**config.mk**
```make
export PLATFORM = asap7
export DESIGN_NAME = fifo
export DESIGN_NICKNAME = d
export VERILOG_FILES = /design/src/rtl/fifo.sv
export SDC_FILE = /design/constraint.sdc
export NUM_CORES = 1
export LEC_CHECK = 0
export ABC_CLOCK_PERIOD_IN_PS = 240
export BUFFER_PORTS_ARGS = -buffer_cell BUFx2_ASAP7_75t_R
export CAP_MARGIN = 10
export CORE_MARGIN = 1.5
export CORE_UTILIZATION = 62
export CORNER = BC
export CTS_CLUSTER_DIAMETER = 8
export DETAILED_ROUTE_END_ITERATION = 10
export PLACE_DENSITY_LB_ADDON = 0.12
export SLEW_MARGIN = 20
export SYNTH_ARGS = -nofsm -noshare
export SYNTH_HDL_FRONTEND = slang
export SYNTH_SLANG_ARGS = --single-unit
```
**constraint.sdc**
```tcl
# times in ps, capacitances in fF
create_clock -name clk -period 240 [get_ports clk]
set_input_delay 12 -clock clk [delete_from_list [all_inputs] [get_ports clk]]
set_output_delay 12 -clock clk [all_outputs]
set_load 2 [all_outputs]
```
**src/rtl/fifo.sv**
```systemverilog
// Synchronous single-clock FIFO with first-word-fall-through read port.
// Optional occupancy output enabled by defining FIFO_COUNT_EN.
module fifo #(
  parameter int DATA_WIDTH = 8,
  parameter int ADDR_WIDTH = 4
) (
  input  logic                  clk,
  input  logic                  reset,
  input  logic                  rd,
  input  logic                  wr,
  input  logic [DATA_WIDTH-1:0] w_data,
  output logic                  empty,
  output logic                  full,
`ifdef FIFO_COUNT_EN
  output logic [ADDR_WIDTH:0]   count,
`endif
  output logic [DATA_WIDTH-1:0] r_data
);

  localparam int DEPTH = 1 << ADDR_WIDTH;

  logic [DEPTH-1:0][DATA_WIDTH-1:0] mem;
  logic [ADDR_WIDTH-1:0] wr_ptr, rd_ptr, wr_nxt, rd_nxt;
  logic wr_ok, rd_ok;

  // A write while full is accepted only when a pop frees the head slot.
  assign rd_ok  = rd & ~empty;
  assign wr_ok  = wr & (~full | rd);
  assign wr_nxt = wr_ptr + 1'b1;
  assign rd_nxt = rd_ptr + 1'b1;
  assign r_data = mem[rd_ptr];

  // Storage is never cleared; reset only forgets it via the pointers.
  always_ff @(posedge clk) begin
    if (reset && wr_ok) mem[wr_ptr] <= w_data;
  end

  always_ff @(posedge clk) begin
    if (!reset) begin
      wr_ptr <= '0;
      rd_ptr <= '0;
      empty  <= 1'b1;
      full   <= 1'b0;
    end else begin
      if (wr_ok) wr_ptr <= wr_nxt;
      if (rd_ok) rd_ptr <= rd_nxt;
      case ({wr_ok, rd_ok})
        2'b10: begin
          empty <= 1'b0;
          full  <= (wr_nxt == rd_ptr);
        end
        2'b01: begin
          full  <= 1'b0;
          empty <= (rd_nxt == wr_ptr);
        end
        default: ;
      endcase
    end
  end

`ifdef FIFO_COUNT_EN
  always_ff @(posedge clk) begin
    if (!reset) count <= '0;
    else begin
      case ({wr_ok, rd_ok})
        2'b10:   count <= count + 1'b1;
        2'b01:   count <= count - 1'b1;
        default: ;
      endcase
    end
  end
`endif

endmodule

```
==> impl_metrics.env, run 1 <==
export IMPL_layout_commonest_cell="DFFHQNx1"
export IMPL_wl_mm=1.92
export IMPL_yosys_top_cells_area="DFFHQNx1 42%, AO21x1 11%, NAND2x1 7.0%"
export IMPL_tightest_slew_ps=100
export IMPL_dp_worst_setup_slack_ps=31.7
export IMPL_p_leak_nw=77.3
export IMPL_clock_latency_ps=62
export IMPL_utilization_pct=71.5
export IMPL_yosysSeqAreaShare_pct=42.1
export IMPL_avgSynthCellArea_um2=0.133
export IMPL_path_delay_family="compound AO/OA/AOI/OAI gates"
export IMPL_crit_path_start_kind="flop"
export IMPL_synth_warnings=1
export IMPL_path_class="reg -> out"
export IMPL_cts_tree="done"
export IMPL_grt_first_pass_wirelength_mm=2.97
export IMPL_numClockSinks=138
export IMPL_cp_slowest_cell="DFFHQNx2"
export IMPL_wl_m4_um=191
export IMPL_routedWlPerCell_um=2.22
export IMPL_cpPeakStageDelay_ps=46
export IMPL_fin_crit_ps=266
export IMPL_maxSlewViolCount=0
export IMPL_worstPathRequired_ps=228
export IMPL_status="complete, but fails checks"
export IMPL_arrival_ps=254
export IMPL_route_m3_wl_um=984
export IMPL_grt_pass1_vias=5895
export IMPL_crit_path_max_fanout=6
export IMPL_layout_common_cells="135 x DFFHQNx1, 115 x AO21x1, 76 x NAND2x1"
export IMPL_io_buffers=21
export IMPL_grt_max_degree=25
export IMPL_yosysUniqueCellTypes=34
export IMPL_crit_path_cell_trace="BUFx6f -> BUFx12f -> OR2x2 -> OA211x2 -> AO21x1 -> AO221x1 -> OAI21x1 -> BUFx3"
export IMPL_power_density_nw_per_um2=24600
export IMPL_crit_path_end_kind="primary output"
export IMPL_synthCells=719
export IMPL_ctsLongestPathBuffers=2
export IMPL_fin_crit_sh_pct=111
export IMPL_synth_seq_cells=138
export IMPL_nets=772
export IMPL_placeableCoreArea_um2=150
export IMPL_place_congestion=0.558
export IMPL_n_antenna_cell=0
export IMPL_fin_hold_ws_ps=5.22
export IMPL_htreeDepth=4
export IMPL_start_util_pct=63.6
export IMPL_synth_top_area_share_pct=42.1
export IMPL_yosys_area_top_type="DFFHQNx1"
export IMPL_violations="setup timing"
export IMPL_setup_violations_final=8
export IMPL_hold_viol=0
export IMPL_via_count=6440
export IMPL_gr_total_overflow=0
export IMPL_cap_violations=0
export IMPL_synth_ff_type="DFFHQNx1"
export IMPL_layout_drive_gt1_share_pct=39.2
export IMPL_drc=0
export IMPL_clock_root_buffer="BUFx4"
export IMPL_track_usage_pct=9.72
export IMPL_place_hpwl_mm=1.18
export IMPL_async_reset_ff_share_pct=0
export IMPL_path_buf_inv=3
export IMPL_grt_setup_unrepaired="yes"
export IMPL_dr_pass1_iters=4
export IMPL_wl_m2_um=717
export IMPL_fmax_mhz=3750
export IMPL_finClkSkew_ps=3.19
export IMPL_vdd_ir_drop_worst_mv=7.30
export IMPL_routed_via_density=7.46
export IMPL_die_h_um=15.4
export IMPL_num_io_pins=22
export IMPL_clkTransAtPathRegs_ps=12
export IMPL_setup_slack_ps=-26.4
export IMPL_first_iter_violations=158
export IMPL_syn_num_nets=731
export IMPL_cts_buffers=17
export IMPL_synth_area_um2=95.5
export IMPL_die_area_um2=237
export IMPL_hold_path_class="in -> reg"
export IMPL_row_count=45
export IMPL_ant_nets=0
export IMPL_area_growth_pct=12.5
export IMPL_die_w_um=15.4
export IMPL_slew_headroom_pct=68.7
[report_power, final]
group          total, mW  internal, mW  switching, mW
logic              0.418         0.248          0.169
clock network       1.15         0.787          0.365
registers           1.07          1.01         0.0603
total               2.64          2.04          0.595
[stage by stage]
stage / cells / instance area, um2 / power, mW / TNS, ps
after detailed placement: 788 / 95.8 / 1.47 / 0
final: 863 / 107 / 2.64 / -194
after CTS: 857 / 107 / 2.63 / -183
after global placement: 788 / 95.8 / 1.47 / 0
after global routing: 863 / 107 / 2.69 / -251
after floorplan: 719 / 95.5 / 1.42 / 0
[worst paths after layout]
kind	start	endpoint	slack [ps]	cells past startpoint
max	rd_ptr[0]$_SDFFE_PN0P_	r_data[0]	-26	8
min	w_data[2]	mem[74]$_DFFE_PP_	5	4
max reg2reg	rd_ptr[1]$_SDFFE_PN0P_	empty$_SDFFE_PN1P_	22	7
min reg2reg	mem[116]$_DFFE_PP_	mem[116]$_DFFE_PP_	45	2
[kinds of logic (layout without fill, tap and decap cells)]
| kind of cell | Yosys count | count (layout) | synth area share [%] |
|---|---|---|---|
| compound gates | 236 | 236 | 24.6 |
| xor+xnor | 12 | 12 | 2.01 |
| buf+inv | 80 | 134 | 6.52 |
| flops | 138 | 138 | 42.1 |
| simple gates | 253 | 253 | 24.8 |
[timing repair]
item / 4_1_cts / 5_1_grt
gates cloned: 5 / 1
setup endpoints to repair: 8 / 8
gates resized for setup: 25 / 13
hold buffers: 28 / 0
pin swaps: 7 / 10
endpoints found under the hold margin: 138 / 0
setup buffers: 4 / 5
[metal layers]
layer	vias up	share of wire [%]	global-route usage, %
M1	2503	-	-
M2	3520	37	21.8
M3	387	51	20.5
M4	30	9.9	2.60
M5	0	1.3	1.98
M6	0	0	0
M7	-	0	0
[worst min-delay path, delay by kind of cell]
kind                   cells  cell delay [ps]
buffers and inverters      3               46
AOI/OAI and AO/OA          1               21
[layout make-up]
| type | instances | area (um2) |
|---|---|---|
| Clock inverter | 4 | 0.292 |
| Multi-Input combinational cell | 501 | 49.2 |
| Clock buffer | 28 | 6.56 |
| Timing Repair Buffer | 75 | 7.16 |
| Inverter | 27 | 1.30 |
| Sequential cell | 138 | 40.3 |
| Fill cell | 719 | 42.8 |
| Tap cell | 90 | 2.62 |
[sequential cells by signal (all words and copies together), names as in the netlist]
name,count
rd_ptr,4
empty,1
mem,128
full,1
wr_ptr,4
[synth_stat cells (4+ instances only)]
cell        n
AO21x1    115
INVx1      25
OR4x1       8
XOR2x2      4
BUFx3      14
OA211x2    30
OAI21x1     7
AND2x2     42
NAND2x1    76
OA21x2     64
AO22x1      8
AO21x2      4
DFFHQNx1  138
OR2x2      17
AO221x1     6
XNOR2x2     8
AND2x4      6
NOR2x1     66
BUFx4f      8
NAND2x2     7
OR3x1       8
BUFx2      26
AND3x1     13
(Power assumes the default switching activity.)
==> inputs of run 2 (changes only) <==
--- a/config.mk
+++ b/config.mk
@@ -14,7 +14,6 @@
 export CTS_CLUSTER_DIAMETER = 8
 export DETAILED_ROUTE_END_ITERATION = 10
 export PLACE_DENSITY_LB_ADDON = 0.12
-export SLEW_MARGIN = 20
 export SYNTH_ARGS = -nofsm -noshare
 export SYNTH_HDL_FRONTEND = slang
 export SYNTH_SLANG_ARGS = --single-unit
==> constraint.sdc (replaced) <==
# times in ps, capacitances in fF
create_clock -name clk -period 240 [get_ports clk]
set_input_delay 48 -clock clk [delete_from_list [all_inputs] [get_ports clk]]
set_output_delay 48 -clock clk [all_outputs]
set_load 2 [all_outputs]
==> run 2 against run 1 <==
Largest power group is now registers. Non-clock buffer count is 21 lower. Critical endpoint unchanged. Maximum frequency decreased by 12%. Largest cell class unchanged. Register-to-register slack better by 9.6 ps. Sequential power about the same. Sequential share of layout area grew 1.0 points. The run still ends with setup timing unresolved.
==> impl_metrics.env, run 2 (synthesized netlist as in run 1, its figures left out) <==
export IMPL_slew_headroom_pct=76.8
export IMPL_layout_commonest_cell="DFFHQNx1"
export IMPL_row_count=45
export IMPL_htreeDepth=4
export IMPL_fmax_mhz=3300
export IMPL_grt_first_pass_wirelength_mm=2.92
export IMPL_fin_crit_sh_pct=126
export IMPL_cts_tree="done"
export IMPL_largestRegisters="mem x128, rd_ptr x4, wr_ptr x4"
export IMPL_routed_via_density=7.43
export IMPL_die_w_um=15.4
export IMPL_grtUsagem4_pct=2.68
export IMPL_m2_usage_pct=21.2
export IMPL_layout_drive_gt1_share_pct=37.2
export IMPL_start_util_pct=63.6
export IMPL_reg2reg_to="empty$_SDFFE_PN1P_"
export IMPL_cts_buffers=17
export IMPL_nets=751
export IMPL_path_class="reg -> out"
export IMPL_power_mw=2.46
export IMPL_clkTransAtPathRegs_ps=12
export IMPL_grt_max_degree=21
export IMPL_use_m3_pct=19.6
export IMPL_die_h_um=15.4
export IMPL_ctsLongestPathBuffers=2
export IMPL_die_area_um2=237
export IMPL_crit_path_end_kind="primary output"
export IMPL_multi_input_area_um2=49.0
export IMPL_numClockSinks=138
export IMPL_crit_path_max_fanout=8
export IMPL_n_antenna_cell=0
export IMPL_grt_setup_unrepaired="yes"
export IMPL_arrival_ps=255
export IMPL_maxSlewViolCount=0
export IMPL_utilization_pct=69.6
export IMPL_largest_register_ffs=128
export IMPL_vdd_ir_drop_worst_mv=8.54
export IMPL_power_density_nw_per_um2=23600
export IMPL_hold_viol=0
export IMPL_place_congestion=0.557
export IMPL_r2r_start="rd_ptr[0]$_SDFFE_PN0P_"
export IMPL_num_io_pins=22
export IMPL_setup_slack_ps=-63.5
export IMPL_min_to="full$_SDFFE_PN0P_"
export IMPL_wl_mm=1.85
export IMPL_grt_pass1_vias=5797
export IMPL_cap_violations=0
export IMPL_p_leak_nw=74.6
export IMPL_drc=0
export IMPL_ant_nets=0
export IMPL_wl_m2_um=713
export IMPL_status="complete, but fails checks"
export IMPL_regMostFlops="mem"
export IMPL_grt_busiest_layer="M2"
export IMPL_rrSetupSlack_ps=32
export IMPL_tightest_slew_ps=74.1
export IMPL_gr_total_overflow=0
export IMPL_hold_path_class="in -> reg"
export IMPL_io_buffers=21
export IMPL_placeableCoreArea_um2=150
export IMPL_hold_depth=3
export IMPL_violations="setup timing"
export IMPL_wl_m4_um=170
export IMPL_route_m3_wl_um=925
export IMPL_layout_common_cells="136 x DFFHQNx1, 115 x AO21x1, 76 x NAND2x1"
export IMPL_crit_path_start_kind="flop"
export IMPL_clock_latency_ps=63
export IMPL_setup_violations_final=8
export IMPL_n_fill_cell=720
export IMPL_fin_hold_ws_ps=7.76
export IMPL_dr_pass1_iters=4
export IMPL_via_count=6252
export IMPL_first_iter_violations=131
export IMPL_clock_root_buffer="BUFx4"
export IMPL_worstPathRequired_ps=192
export IMPL_cts_hold_buf=0
export IMPL_ff2ff_path_depth=7
export IMPL_fin_crit_ps=303
export IMPL_area_growth_pct=9.45
export IMPL_finClkSkew_ps=5.84
export IMPL_worstHoldStart="rd"
export IMPL_place_hpwl_mm=1.19
export IMPL_routedWlPerCell_um=2.19
export IMPL_register_area_um2=40.3
export IMPL_track_usage_pct=9.45
run 2: cell types whose count changed in the layout (fill, tap and decap cells not counted), sizes merged:
cell / previous run / this run
BUF: 103 / 81
INV: 31 / 32
run 2: layout make-up:
class,instances,area share [%]
Multi-Input combinational cell,501,46.9
Sequential cell,138,38.5
Timing Repair Buffer,54,5.30
Clock buffer,27,5.05
Tap cell,90,2.51
Inverter,27,1.24
Clock inverter,5,0.460
run 2: timing repair:
item	CTS	global route
gates resized for setup	30	5
endpoints found under the setup margin	8	8
gates cloned	7	0
setup buffers	3	0
pin swaps	11	6
run 2: metal layers:
layer | up-vias | share of wire (%)
M1 | 2461 | -
M2 | 3412 | 39
M3 | 341 | 50
M4 | 38 | 9.2
M5 | 0 | 2.1
M6 | 0 | 0
M7 | - | 0
run 2: stage by stage:
stage                     setup WS [ps]  cells  TNS, ps  area, um2
after floorplan                    28.6    719        0       95.5
after global placement             1.94    800        0       97.0
after detailed placement           1.93    800        0       97.0
after CTS                         -59.0    842     -465        104
after global routing              -71.2    842     -554        105
final                             -63.5    842     -494        105
run 2: report_power, final:
group	total (mW)	switching [mW]	internal, mW
sequential	1.07	0.0624	1.01
combinational	0.410	0.165	0.245
clock	0.984	0.363	0.621
total	2.46	0.590	1.87
run 2: worst max-delay path by stage:
| stage | slack [ps] | depth (start not counted) | end | from |
|---|---|---|---|---|
| global route | -71 | 9 | r_data[0] | rd_ptr[0]$_SDFFE_PN0P_ |
| detailed placement | 2 | 7 | r_data[2] | rd_ptr[0]$_SDFFE_PN0P_ |
| global placement | 2 | 7 | r_data[2] | rd_ptr[0]$_SDFFE_PN0P_ |
| finish | -63 | 9 | r_data[0] | rd_ptr[0]$_SDFFE_PN0P_ |
| CTS | -59 | 9 | r_data[2] | rd_ptr[0]$_SDFFE_PN0P_ |
| floorplan | 29 | 7 | r_data[7] | rd_ptr[0]$_SDFFE_PN0P_ |
run 2: worst max-delay path, stage by stage (launching register included):
cell,delay (ps)
DFFHQNx2,43
BUFx6f,17
BUFx6f,15
INVx8,7
BUFx6f,15
OA211x2,22
AO21x1,16
AO221x1,26
OAI21x1,11
BUFx3,16
==> inputs of run 3 (changes only) <==
==> constraint.sdc (replaced) <==
# times in ps, capacitances in fF
create_clock -name clk -period 240 [get_ports clk]
set_input_delay 36 -clock clk [delete_from_list [all_inputs] [get_ports clk]]
set_output_delay 36 -clock clk [all_outputs]
set_load 2 [all_outputs]
==> run 3 against run 2 <==
The run still ends with setup timing unresolved. Sequential share of layout area shrank 0.35 points. Critical path depth shrank 1. First-iteration DRC count grew 51%. Flip-flop and latch count is the same. Maximum frequency grew 5.1%. Non-clock buffer count shrank 5. Power grew 5.9%. Wire length shrank 2.5%. Design area grew 0.96%. Cell count shrank 0.59%. Die area is the same. Highest routed layer unchanged.
==> impl_metrics.env, run 3 (synthesized netlist as in run 1, its figures left out) <==
export IMPL_routedWlPerCell_um=2.15
export IMPL_row_count=45
export IMPL_status="complete, but fails checks"
export IMPL_path_buf_inv=3
export IMPL_violations="setup timing"
export IMPL_cp_slowest_cell="DFFHQNx2"
export IMPL_placeableCoreArea_um2=150
export IMPL_nets=746
export IMPL_tightest_slew_ps=101
export IMPL_dp_worst_setup_slack_ps=10.1
export IMPL_regMostFlops="mem"
export IMPL_area_growth_pct=10.5
export IMPL_ctsLongestPathBuffers=2
export IMPL_start_util_pct=63.6
export IMPL_register_area_um2=40.3
export IMPL_grt_setup_unrepaired="yes"
export IMPL_utilization_pct=70.2
export IMPL_layout_common_cells="135 x DFFHQNx1, 115 x AO21x1, 74 x NAND2x1"
export IMPL_hold_path_class="in -> reg"
export IMPL_p_leak_nw=75.6
export IMPL_dr_pass1_iters=4
export IMPL_arrival_ps=253
export IMPL_n_fill_cell=715
export IMPL_power_mw=2.61
export IMPL_crit_path_max_fanout=13
export IMPL_grt_pass1_vias=5706
export IMPL_first_iter_violations=198
export IMPL_die_area_um2=237
export IMPL_worstPathRequired_ps=204
export IMPL_placed_cells=792
export IMPL_gr_total_overflow=0
export IMPL_setup_violations_final=8
export IMPL_worstHoldStart="reset"
export IMPL_tns_ps=-374
export IMPL_r2r_start="wr_ptr[0]$_SDFFE_PN0P_"
export IMPL_layout_drive_gt1_share_pct=37.2
export IMPL_wl_m2_um=716
export IMPL_io_buffers=21
export IMPL_design_area_um2=106
export IMPL_power_density_nw_per_um2=24700
export IMPL_clock_root_buffer="BUFx4"
export IMPL_maxSlewViolCount=0
export IMPL_clock_latency_ps=62
export IMPL_wl_mm=1.80
export IMPL_fin_hold_ws_ps=4.99
export IMPL_routed_via_density=7.36
export IMPL_placed_area_um2=96.1
export IMPL_layout_commonest_cell="DFFHQNx1"
export IMPL_highest_layer="M5"
export IMPL_n_antenna_cell=0
export IMPL_final_cells=837
export IMPL_die_w_um=15.4
export IMPL_grt_max_degree=27
export IMPL_cts_tree="done"
export IMPL_slew_headroom_pct=68.5
export IMPL_hold_viol=0
export IMPL_largest_register_ffs=128
export IMPL_cp_startpoint="rd_ptr[0]$_SDFFE_PN0P_"
export IMPL_finClkSkew_ps=3.32
export IMPL_fin_crit_ps=289
export IMPL_die_h_um=15.4
export IMPL_num_io_pins=22
export IMPL_place_congestion=0.561
export IMPL_path_class="reg -> out"
export IMPL_wl_m4_um=135
export IMPL_numClockSinks=138
export IMPL_crit_path_start_kind="flop"
export IMPL_crit_path_cell_trace="BUFx6f -> BUFx6f -> NAND2x1 -> OA211x2 -> AO21x1 -> OR4x1 -> AND3x2 -> BUFx2"
export IMPL_cpPeakStageDelay_ps=41
export IMPL_multi_input_area_um2=49.2
export IMPL_fmax_mhz=3460
export IMPL_path_delay_family="buffers and inverters"
export IMPL_drc=0
export IMPL_setup_slack_ps=-48.7
export IMPL_track_usage_pct=9.13
export IMPL_largestRegisters="mem x128, rd_ptr x4, wr_ptr x4"
export IMPL_ant_nets=0
export IMPL_crit_top_cell="BUFx6f"
export IMPL_place_hpwl_mm=1.20
export IMPL_crit_path_end_kind="primary output"
export IMPL_vdd_ir_drop_worst_mv=8.53
export IMPL_htreeDepth=4
export IMPL_cts_buffers=17
export IMPL_clkTransAtPathRegs_ps=12
export IMPL_grt_first_pass_wirelength_mm=2.84
export IMPL_route_m3_wl_um=916
export IMPL_via_count=6158
export IMPL_fin_crit_sh_pct=120
export IMPL_cap_violations=0
run 3: cell type report:
type,count,area share (%)
Clock buffer,26,5.82
Clock inverter,6,0.760
Inverter,27,1.20
Multi-Input combinational cell,501,46.6
Sequential cell,138,38.2
Tap cell,90,2.49
Timing Repair Buffer,49,4.99
run 3: timing repair:
action,4_1_cts,5_1_grt
gates cloned,2,3
setup buffers,4,2
hold buffers,2,0
setup endpoints to repair,8,8
gates resized for setup,23,10
pin swaps,0,8
hold endpoints to repair,2,0
run 3: path summary, 6_finish.rpt:
kind	slack, ps	to	cells past startpoint
setup / recovery	-49	r_data[7]	8
hold / removal	5	wr_ptr[2]$_SDFFE_PN0P_	3
hold reg to reg	44	mem[70]$_DFFE_PP_	2
setup reg to reg	32	mem[61]$_DFFE_PP_	4
run 3: report_power, final:
part / leakage [nW] / internal [mW] / switching (mW)
clock network: 6.45 / 0.746 / 0.383
registers: 18.6 / 1.01 / 0.0625
logic: 50.5 / 0.245 / 0.164
total: 75.6 / 2.00 / 0.610
run 3: per-layer routing:
metal	global-route usage, %	up-vias
M1	-	2451
M2	20.2	3366
M3	19.0	313
M4	2.70	28
M5	2.24	0
M6	0	0
M7	0	-
run 3: tightest hold or removal path, stage by stage:
cell	delay, ps
BUFx2	11
BUFx3	17
AND3x1	13
